`config.mk`:
```
export PLATFORM = asap7
export DESIGN_NAME = mem_arbiter_rr
export DESIGN_NICKNAME = d
export VERILOG_FILES = /design/src/rtl/mem_arbiter_rr.sv
export SDC_FILE = /design/constraint.sdc
export NUM_CORES = 1
export LEC_CHECK = 0
export BUFFER_PORTS_ARGS = -buffer_cell BUFx2_ASAP7_75t_R
export CORE_ASPECT_RATIO = 1.25
export CORE_MARGIN = 0.75
export CORE_UTILIZATION = 47
export CORNER = TC
export CTS_CLUSTER_DIAMETER = 20
export DETAILED_ROUTE_END_ITERATION = 8
export PLACE_DENSITY = 0.92
export SYNTH_ARGS = -nofsm -noshare
export SYNTH_HDL_FRONTEND = slang
export SYNTH_SLANG_ARGS = --single-unit
```
`constraint.sdc`:
```
# times in ps, capacitances in fF
create_clock -name clk -period 530 [get_ports clk]
set_input_delay 26.5 -clock clk [delete_from_list [all_inputs] [get_ports clk]]
set_output_delay 26.5 -clock clk [all_outputs]
set_load 0.5 [all_outputs]
```
`src/rtl/mem_arbiter_rr.sv`:
```
// mem_arbiter_rr: N-way round-robin arbiter for the shared MESI line store.
//
// Grants one requester at a time. Requests are searched in round-robin order
// starting just after the most recent owner. An optional hold limit preempts
// an owner that has held the grant for MAX_HOLD cycles while another agent
// waits. The granted agent's write enable and write line are muxed onto the
// single memory write port.
//
// Ports:
//   clk        in   system clock, rising edge
//   reset      in   asynchronous, active-low reset
//   req        in   [N_REQ]         per-agent level request, held until done
//   we_in      in   [N_REQ]         per-agent write enable (used only from owner)
//   wline_in   in   [N_REQ*LINE_W]  per-agent write line, agent i at [i*LINE_W +: LINE_W]
//   gnt        out  [N_REQ]         registered one-hot grant
//   owner_idx  out  [clog2(N_REQ)]  registered index of current owner
//   busy       out  |gnt
//   preempt    out  registered 1-cycle pulse: owner removed by hold limit
//   mem_we     out  memory write enable
//   mem_wline  out  [LINE_W]        memory write line ([65:64] MESI, [63:0] data)
module mem_arbiter_rr #(
  parameter int unsigned N_REQ    = 4,
  parameter int unsigned LINE_W   = 66,
  parameter int unsigned MAX_HOLD = 8
) (
  input  logic                        clk,
  input  logic                        reset,
  input  logic [N_REQ-1:0]            req,
  input  logic [N_REQ-1:0]            we_in,
  input  logic [N_REQ*LINE_W-1:0]     wline_in,
  output logic [N_REQ-1:0]            gnt,
  output logic [$clog2(N_REQ)-1:0]    owner_idx,
  output logic                        busy,
  output logic                        preempt,
  output logic                        mem_we,
  output logic [LINE_W-1:0]           mem_wline
);

  localparam int unsigned IdxW  = $clog2(N_REQ);
  // Keep the counter at least one bit wide so MAX_HOLD == 0 still elaborates.
  localparam int unsigned HoldW = (MAX_HOLD > 0) ? $clog2(MAX_HOLD + 1) : 1;
  localparam logic [HoldW-1:0] HoldMax = HoldW'(MAX_HOLD);

  typedef enum logic [0:0] {StIdle, StBusy} state_e;

  state_e            state_q, state_d;
  logic [N_REQ-1:0]  gnt_q, gnt_d;
  logic [IdxW-1:0]   owner_q, owner_d;
  logic [IdxW-1:0]   rr_ptr_q, rr_ptr_d;
  logic [HoldW-1:0]  hold_q, hold_d;
  logic              preempt_q, preempt_d;

  logic              win_found;
  logic [IdxW-1:0]   win_idx;
  logic [IdxW-1:0]   cand_idx;
  logic              do_grant;

  // Unpack the flat write-line bus so the owner can be selected by index.
  logic [LINE_W-1:0] lines [N_REQ];
  for (genvar g = 0; g < N_REQ; g++) begin : gen_lines
    assign lines[g] = wline_in[g*LINE_W +: LINE_W];
  end

  // Round-robin search from rr_ptr+1, wrapping. While busy the current owner
  // is excluded, so a found winner is always a different agent.
  always_comb begin
    win_found = 1'b0;
    win_idx   = '0;
    cand_idx  = '0;
    for (int unsigned k = 1; k <= N_REQ; k++) begin
      cand_idx = IdxW'((32'(rr_ptr_q) + k) % N_REQ);
      if (!win_found && req[cand_idx] &&
          !(state_q == StBusy && cand_idx == owner_q)) begin
        win_found = 1'b1;
        win_idx   = cand_idx;
      end
    end
  end

  always_comb begin
    state_d   = state_q;
    gnt_d     = gnt_q;
    owner_d   = owner_q;
    rr_ptr_d  = rr_ptr_q;
    hold_d    = hold_q;
    preempt_d = 1'b0;
    do_grant  = 1'b0;

    unique case (state_q)
      StIdle: begin
        if (win_found) do_grant = 1'b1;
      end
      StBusy: begin
        if (!req[owner_q]) begin
          // Owner released: hand over in the same edge, or go idle.
          if (win_found) begin
            do_grant = 1'b1;
          end else begin
            state_d = StIdle;
            gnt_d   = '0;
          end
        end else if (MAX_HOLD != 0 && hold_q == HoldMax && win_found) begin
          do_grant  = 1'b1;
          preempt_d = 1'b1;
        end else if (MAX_HOLD != 0 && hold_q != HoldMax) begin
          hold_d = hold_q + 1'b1;
        end
      end
      default: begin
        state_d = StIdle;
        gnt_d   = '0;
      end
    endcase

    if (do_grant) begin
      state_d           = StBusy;
      gnt_d             = '0;
      gnt_d[win_idx]    = 1'b1;
      owner_d           = win_idx;
      rr_ptr_d          = win_idx;
      hold_d            = HoldW'(1);
    end
  end

  always_ff @(posedge clk or negedge reset) begin
    if (!reset) begin
      state_q   <= StIdle;
      gnt_q     <= '0;
      owner_q   <= '0;
      rr_ptr_q  <= IdxW'(N_REQ - 1);
      hold_q    <= '0;
      preempt_q <= 1'b0;
    end else begin
      state_q   <= state_d;
      gnt_q     <= gnt_d;
      owner_q   <= owner_d;
      rr_ptr_q  <= rr_ptr_d;
      hold_q    <= hold_d;
      preempt_q <= preempt_d;
    end
  end

  assign gnt       = gnt_q;
  assign owner_idx = owner_q;
  assign busy      = |gnt_q;
  assign preempt   = preempt_q;

  // Write port follows the registered owner; gated by busy so it reads 0 when idle.
  assign mem_we    = busy & we_in[owner_q];
  assign mem_wline = busy ? lines[owner_q] : '0;

endmodule

```
==> results of run 1 <==
==> final cells by class <==
class | instances | share of cell area [%]
tie | 14 | 0.719
tap | 92 | 3.15
sequential | 14 | 6.23
multi-input combinational | 504 | 57.4
timing repair buffer | 359 | 31.0
inverter | 18 | 0.993
clock buffer | 4 | 0.565
==> cells in the final DEF (no fill, tap or decap), drive strengths merged, types with 3 or more instances in the layout <==
cell | netlist | layout
AO211 | 5 | 5
AOI221 | 3 | 3
AO221 | 3 | 3
OR2 | 69 | 69
BUF | 61 | 363
AO32 | 7 | 7
INV | 18 | 18
TIEHI | 1 | 14
XNOR2 | 3 | 3
OR4 | 8 | 8
NOR2 | 5 | 5
AO21 | 139 | 139
NAND2 | 8 | 8
OR3 | 5 | 5
AND2 | 143 | 143
OAI21 | 5 | 5
AND4 | 9 | 9
DFFASRHQN | 14 | 14
AND3 | 3 | 3
OA21 | 8 | 8
OA211 | 75 | 75
==> layer usage <==
metal  track usage (%)  part of all wire [%]  vias to the layer above
M6                   0                     0                        0
M3                27.8                    44                      714
M1                   -                     -                     2734
M5                5.59                   7.9                        0
M2                31.1                    29                     3415
M4                6.55                    20                      193
M7                   0                     0                        -
==> kinds of logic (layout without fill, tap and decap cells) <==
| family | after synthesis | count (layout) |
|---|---|---|
| other cells | 1 | 14 |
| simple gates | 251 | 251 |
| xor+xnor | 4 | 4 |
| compound gates | 249 | 249 |
| buf+inv | 79 | 381 |
| flops | 14 | 14 |
==> worst min-delay path: cells and delay by family <==
kind	cells	cell delay [ps]
buffers and inverters	4	65
==> sequential cells by signal, indices dropped and copies added (netlist names) <==
| signal | flops |
|---|---|
| gnt | 4 |
| hold_q | 4 |
| owner_idx | 2 |
| preempt | 1 |
| rr_ptr_q | 2 |
| state_q | 1 |
==> worst paths after layout <==
| path | startpoint | to | slack (ps) | depth (start not counted) |
|---|---|---|---|---|
| setup / recovery | owner_idx[1] | mem_wline[1] | 74 | 6 |
| hold / removal | reset | rr_ptr_q[0] | 14 | 4 |
| setup reg to reg | rr_ptr_q[1] | gnt[1] | 107 | 6 |
| hold reg to reg | gnt[2] | gnt[2] | 72 | 2 |
| max in group asynchronous | reset | hold_q[1] | 463 | 5 |
| min in group clk | req[1] | state_q | 66 | 5 |
==> where the power goes <==
group	leakage [nW]	internal [W]	switching, W
clock	0.597	0.0000165	0.0000102
combinational	69.2	0.000601	0.000442
sequential	2.36	0.0000494	0.0000210
total	72.2	0.000667	0.000474
==> stage by stage <==
stage	hold WS [ps]	cell area (um2)	utilization (%)	std cells	power (W)
2_1_floorplan	-0.168	60.2	-	611	0.000898
3_3_place_gp	34.3	84.4	67.6	997	0.00109
3_5_place_dp	34.6	84.4	67.6	997	0.00110
4_1_cts	13.8	85.2	68.3	1005	0.00113
5_1_grt	15.4	85.2	68.3	1005	0.00118
6_report	13.9	85.2	68.3	1005	0.00114
==> out/results.ini, run 1 <==
[outcome]
status=complete, but fails checks
violations=max-slew violations

[min_path]
hp-class=in -> async

[worst_setup_path]
crit_type=reg -> out
critical_path.max_fanout=93
cp_top_family=flip-flops
crit_required_ps=503
end_kind=output port
crit_slowest_cell=DFFASRHQNx1
crit_path_max_incr_delay_ps=92
path_buf_inv=2
cp.arrival_ps=430
crit_path_cell_trace=BUFx3 > AND2x2 > AO21x1 > OR2x2 > OA211x2 > BUFx2
crit_path_start_kind=flip-flop

[clocking]
path_clk_slew_ps=19
clockRootBuffer=BUFx4
cts_tree=done
cts-htree-levels=1
clock_latency_ps=50
cts_setup_buffers=0
cts_resized=0
numCtsBuffers=3
clockBufferDepth=2
clock_sinks=14
cts_hold_buf=4

[route]
ant_nets=0
vias_per_cell=7.02
wl_m3_um=912
drtIter0Drc=224
first_pass_iters=4
wl_m4_um=405
routedLengthm2_um=594
wire_per_inst_um=2.06
totalWireLength_um=2080
vias=7056
drc=0

[sta]
finalMaxSlewViolations=11
fin_crit_sh_pct=86.1
max_freq_mhz=2190
setup_tns_ps=0
worstMarginPinSlew_ps=322
hold_violations=0
setup_violations=0
rsz0062_at_grt=no
skew_ps=2.85
period_needed_ps=456
worst_slack_ps=73.8
slew_headroom_pct=-0.554

[pwr]
cellLeakagePower_nw=72.2
ir_drop_uv=6850
power_density_nw_per_um2=13400

[logic_synthesis]
synth_adder_area_share_pct=0
synth_comb_area_leader=compound AO/OA/AOI/OAI gates
synthXorXnorAreaFrac_pct=1.08
yosys.area.top_type_share_pct=21.0
synth_cells=598
postSynth.asyncResetShare_pct=100
seq_area_frac_synth_pct=8.91
synth-seq-cells=14
yosys.area.top_type=AND2x2
postSynthAreaPerCell_um2=0.0996
synth.most_common_cell=AND2x2
ys.flop_type=DFFASRHQNx1
synth_area_leaders=AND2x2 (21%), AO21x1 (20%), OA211x2 (15%)
synth-compound-area-share_pct=43.6
synth-simple-area-share_pct=37.3
synth_cell_types=32
synthTopCellsByCount=AND2x2 (143), AO21x1 (139), OA211x2 (75)
yosysWarnings=1
syn_area_um2=59.6

[cells_and_area]
n_antenna_cell=0
drive_gt1_share_pct=73.7
final_nets=1188
multi_input_area_um2=48.8
fill_cells=681
area_growth_syn_to_layout_pct=42.9
seq_area_um2=5.31

[grt]
grt_overflow=0
grt_pass1_wl_um=3130
track_usage_pct=14.5
grt_start_max_net_pins=136
grt_pass1_vias=6500

[die]
die_y_um=14.1
num_rows=46
ioPinCount=349
die_area_um2=163
core-area_um2=125
start_util_pct=47.8
fp.dieW_um=11.6

[flow_run]
max_cap_viol_count=0

[placed_design]
place_congestion=0.578
dpl.hpwl_um=1640
place_ws_ps=115
port_buffers=348

(Power assumes the default switching activity.)
==> run 2: changes to the inputs <==
--- a/config.mk
+++ b/config.mk
@@ -12,7 +12,7 @@
 export CORNER = TC
 export CTS_CLUSTER_DIAMETER = 20
 export DETAILED_ROUTE_END_ITERATION = 8
-export PLACE_DENSITY = 0.92
+export PLACE_DENSITY = 0.95
 export SYNTH_ARGS = -nofsm -noshare
 export SYNTH_HDL_FRONTEND = slang
 export SYNTH_SLANG_ARGS = --single-unit
==> out/results.ini, run 2 (synthesis gave the netlist of run 1 again) <==
[grt]
grt_start_max_net_pins=70
grt_pass1_wl_um=3170
grt_pass1_vias=6496
grt_overflow=0
track_usage_pct=14.8

[cells_and_area]
multi_input_area_um2=48.8
area_growth_syn_to_layout_pct=43.2
drive_gt1_share_pct=73.7
final_nets=1189
fill_cells=649
n_antenna_cell=0
most-common-layout-cells=BUFx2 (351), AND2x2 (143), AO21x1 (139)
layout_commonest_cell=BUFx2
seq_area_um2=5.31

[sta]
slew_headroom_pct=44.9
hold_violations=0
finalMaxSlewViolations=0
max_freq_mhz=2310
holdWs_ps=2.77
worstMarginPinSlew_ps=176
skew_ps=2.30
setup_tns_ps=0
period_needed_ps=433
rsz0062_at_grt=no
fin_crit_sh_pct=81.7
setup_violations=0

[clocking]
clock_sinks=14
cts_tree=done
clock_latency_ps=50
clockRootBuffer=BUFx4
clockBufferDepth=2
cts-htree-levels=1
cts_resized=0
path_clk_slew_ps=19
numCtsBuffers=3

[die]
die_area_um2=163
start_util_pct=47.8
die_y_um=14.1
num_rows=46
ioPinCount=349
fp.dieW_um=11.6
core-area_um2=125

[route]
wire_per_inst_um=2.09
totalWireLength_um=2100
routed.top_layer=M6
drtIter0Drc=214
ant_nets=0
wl_m3_um=937
vias=7116
vias_per_cell=7.07
first_pass_iters=3
drc=0
routedLengthm2_um=582
wl_m4_um=426

[worst_setup_path]
crit_path_start_kind=flip-flop
end_kind=output port
crit_path_cell_trace=INVx3 > BUFx6f > AO21x1 > OR2x2 > OA211x2 > BUFx2
cp.arrival_ps=406
crit_type=reg -> out
crit_required_ps=503
critical_path.max_fanout=55
crit_slowest_cell=DFFASRHQNx1
crit_path_max_incr_delay_ps=98

[pwr]
cellLeakagePower_nw=72.4
power_density_nw_per_um2=13300
ir_drop_uv=4700

[outcome]
status=complete, no violations

[flow_run]
max_cap_viol_count=0

[placed_design]
dpl.hpwl_um=1710
place_congestion=0.576
port_buffers=348

[min_path]
hp-class=in -> async

==> run 2: changes by cell type in the layout (fill, tap and decap cells not counted) <==
cell,previous run,this run
BUFx2,352,351
BUFx6f,2,3
BUFx3,5,6
==> run 2: cell type report <==
class	instances	share of cell area, %
well taps	92	3.14
flip-flops and latches	14	6.22
clock buffers	4	0.564
multi-input cells	504	57.2
inverters	18	0.991
tie cells	14	0.718
repair buffers	360	31.1
==> run 2: per-stage QoR <==
stage               std cells  util [%]  instance area, um2  total power, W  worst slack, ps
detailed placement        999      67.8                84.6         0.00111              119
CTS                      1006      68.4                85.3         0.00113              115
global placement          999      67.8                84.6         0.00109              125
global route             1006      68.4                85.3         0.00118             90.8
floorplan                 611         -                60.2        0.000898              206
finish                   1006      68.4                85.3         0.00114             97.2
==> run 2: repair_timing <==
item,4_1_cts,5_1_grt
setup buffers,0,0
hold buffers,3,0
hold endpoints to repair,14,0
==> run 2: power by group <==
group          switching (W)  leakage, nW   total, W  internal [W]
Combinational       0.000443         69.5    0.00104      0.000598
Sequential         0.0000214         2.36  0.0000708     0.0000494
Clock              0.0000104        0.597  0.0000269     0.0000165
==> run 2: critical path: cells and delay by family (launching register included) <==
kind                   cells  cell delay [ps]
AO/OA/AOI/OAI              2               69
buffers and inverters      3              137
flip-flops                 1               98
AND/OR/NAND/NOR            1               22
==> run 2: metal layers <==
layer / vias up / track usage (%)
M2: 3463 / 31.7
M7: - / 0
M6: 0 / 0
M4: 186 / 7.31
M3: 725 / 28.2
M1: 2736 / -
M5: 6 / 5.31
==> run 2: final timing paths <==
| kind | start | to | slack (ps) | cells after the start |
|---|---|---|---|---|
| max | owner_idx[1] | mem_wline[25] | 97 | 6 |
| min | reset | rr_ptr_q[1] | 3 | 3 |
| max reg2reg | rr_ptr_q[1] | gnt[0] | 112 | 6 |
| min reg2reg | gnt[2] | gnt[2] | 72 | 2 |
| max in group asynchronous | reset | gnt[1] | 476 | 4 |
| min in group clk | req[1] | state_q | 70 | 5 |
==> run 3: changes to the inputs <==
--- a/config.mk
+++ b/config.mk
@@ -5,14 +5,15 @@
 export SDC_FILE = /design/constraint.sdc
 export NUM_CORES = 1
 export LEC_CHECK = 0
+export ABC_AREA = 1
 export BUFFER_PORTS_ARGS = -buffer_cell BUFx2_ASAP7_75t_R
 export CORE_ASPECT_RATIO = 1.25
 export CORE_MARGIN = 0.75
-export CORE_UTILIZATION = 47
+export CORE_UTILIZATION = 39
 export CORNER = TC
 export CTS_CLUSTER_DIAMETER = 20
 export DETAILED_ROUTE_END_ITERATION = 8
-export PLACE_DENSITY = 0.95
+export PLACE_DENSITY = 0.9
 export SYNTH_ARGS = -nofsm -noshare
 export SYNTH_HDL_FRONTEND = slang
 export SYNTH_SLANG_ARGS = --single-unit
==> constraint.sdc (replaced) <==
# times in ps, capacitances in fF
create_clock -name clk -period 370 [get_ports clk]
set_input_delay 18.5 -clock clk [delete_from_list [all_inputs] [get_ports clk]]
set_output_delay 18.5 -clock clk [all_outputs]
set_load 0.5 [all_outputs]
==> out/results.ini, run 3 <==
[outcome]
status=complete, no violations

[die]
fp.dieW_um=12.4
core-area_um2=146
ioPinCount=349
start_util_pct=39.4
num_rows=50
die_area_um2=186
die_y_um=15.1

[sta]
max_freq_mhz=2760
finalMaxSlewViolations=0
worst_slack_ps=7.64
setup_violations=0
period_needed_ps=362
setup_tns_ps=0
hold_violations=0
slew_headroom_pct=45.2
rsz0062_at_grt=no
fin_crit_sh_pct=97.9
worstMarginPinSlew_ps=176
skew_ps=2.60

[cells_and_area]
fill_cells=794
n_antenna_cell=0
final_nets=1156
area_growth_syn_to_layout_pct=47.2
most-common-layout-cells=BUFx2 (350), OA21x2 (335), INVx1 (26)
drive_gt1_share_pct=83.2
seq_area_um2=5.31
layout_commonest_cell=BUFx2
multi_input_area_um2=46.4

[grt]
grt_overflow=0
track_usage_pct=12.7
grt_pass1_wl_um=3090
grt_start_max_net_pins=98
grt_pass1_vias=6399

[clocking]
cts_tree=done
path_clk_slew_ps=18
clockBufferDepth=2
clockRootBuffer=BUFx4
cts-htree-levels=1
numCtsBuffers=3
clock_latency_ps=49
clock_sinks=14

[worst_setup_path]
cp.arrival_ps=344
crit_path_start_kind=flip-flop
critical_path.max_fanout=97
rr_worst_depth=11
crit_type=reg -> out
r2r-start=rr_ptr_q[0]
crit_required_ps=352
r2r_setup_slack_ps=17
end_kind=output port
rr_endpoint=hold_q[0]

[logic_synthesis]
seq_area_frac_synth_pct=9.23
synth_cell_types=27
syn_area_um2=57.5
yosys.area.top_type=OA21x2
synth-seq-cells=14
yosysWarnings=1
synth-simple-area-share_pct=11.0
synth_cells=547
postSynthAreaPerCell_um2=0.105
synth_comb_area_leader=compound AO/OA/AOI/OAI gates
synthXorXnorAreaFrac_pct=2.00
synth-compound-area-share_pct=67.6
postSynth.asyncResetShare_pct=100
synth_adder_area_share_pct=0
synth_area_leaders=OA21x2 (59%), DFFASRHQNx1 (9.2%), BUFx2 (6.5%)
synthTopCellsByCount=OA21x2 (335), BUFx2 (51), INVx1 (29)
synth.most_common_cell=OA21x2
ys.flop_type=DFFASRHQNx1
yosys.area.top_type_share_pct=59.5

[route]
vias_per_cell=6.90
first_pass_iters=3
wl_m3_um=959
totalWireLength_um=2070
drc=0
vias=6763
ant_nets=0
drtIter0Drc=93
wire_per_inst_um=2.11
routed.top_layer=M5
routedLengthm2_um=568
wl_m4_um=352

[flow_run]
max_cap_viol_count=0

[min_path]
hp-class=in -> async

[placed_design]
dpl.hpwl_um=1720
place_ws_ps=3.05
place_congestion=0.575
port_buffers=348

[pwr]
cellLeakagePower_nw=75.0
power_density_nw_per_um2=20900
ir_drop_uv=6740

[run 3: cell types whose count changed after synthesis, sizes merged, moves of 15 or more]
cell   change
OAI21     +18
OA21     +327
NOR2      +15
AO21     -133
OR2       -69
OA211     -75
NAND2     +15
AND2     -137
[run 3: routing by layer]
metal / global-route usage (%) / vias up
M7: 0 / -
M6: 0 / 0
M5: 5.15 / 0
M4: 4.11 / 202
M3: 26.0 / 583
M2: 26.3 / 3381
M1: - / 2597
[run 3: worst max-delay path by stage]
stage | cells after the start | start | endpoint | slack [ps]
floorplan | 10 | rr_ptr_q[0] | gnt[2] | 30
global placement | 9 | rr_ptr_q[0] | hold_q[0] | 11
detailed placement | 10 | rr_ptr_q[0] | hold_q[0] | 3
CTS | 11 | rr_ptr_q[0] | hold_q[0] | 13
global route | 6 | owner_idx[0] | mem_wline[40] | 2
finish | 6 | owner_idx[0] | mem_wline[63] | 8
[run 3: power by group]
group | leakage (nW) | switching [W] | internal, W
logic | 72.3 | 0.000767 | 0.000886
registers | 2.29 | 0.0000181 | 0.0000684
clock network | 0.358 | 0.0000135 | 0.0000147
[run 3: critical path: stages, from the launching register on]
cell	delay (ps)
DFFASRHQNx1	73
BUFx3	35
INVx3	14
BUFx6f	38
OA21x2	49
OA21x2	21
BUFx2	18
[run 3: cell families (layout without fill, tap and decap cells)]
logic type,after synthesis,in the layout
buffers and inverters,86,406
other,1,14
and+or+nand+nor,63,63
xor gates and xnor gates,7,7
DFF,14,14
AOI/OAI and AO/OA,376,376
[run 3: what timing repair did]
action | CTS | global route
pin swaps | 0 | 1
hold buffers | 2 | 0
setup endpoints to repair | 1 | 1
gates resized for setup | 0 | 1
setup buffers | 2 | 0
endpoints found under the hold margin | 14 | 0
[run 3: cell type report]
class / instances / area share (%)
clock buffer: 3 / 0.362
multi-input combinational: 446 / 54.8
tie: 14 / 0.723
tap: 100 / 3.44
timing repair buffer: 372 / 32.6
inverter: 31 / 1.76
sequential: 14 / 6.27
[run 3: through the flow]
stage / utilization [%] / power [W] / hold WS [ps] / area, um2 / cells
3_5_place_dp: 57.6 / 0.00173 / 27.3 / 83.9 / 973
6_report: 58.1 / 0.00177 / 2.90 / 84.7 / 980
5_1_grt: 58.1 / 0.00184 / 5.44 / 84.7 / 980
3_3_place_gp: 57.6 / 0.00171 / 26.5 / 83.9 / 973
4_1_cts: 58.0 / 0.00177 / 4.54 / 84.6 / 980
2_1_floorplan: - / 0.00140 / -8.17 / 58.1 / 560
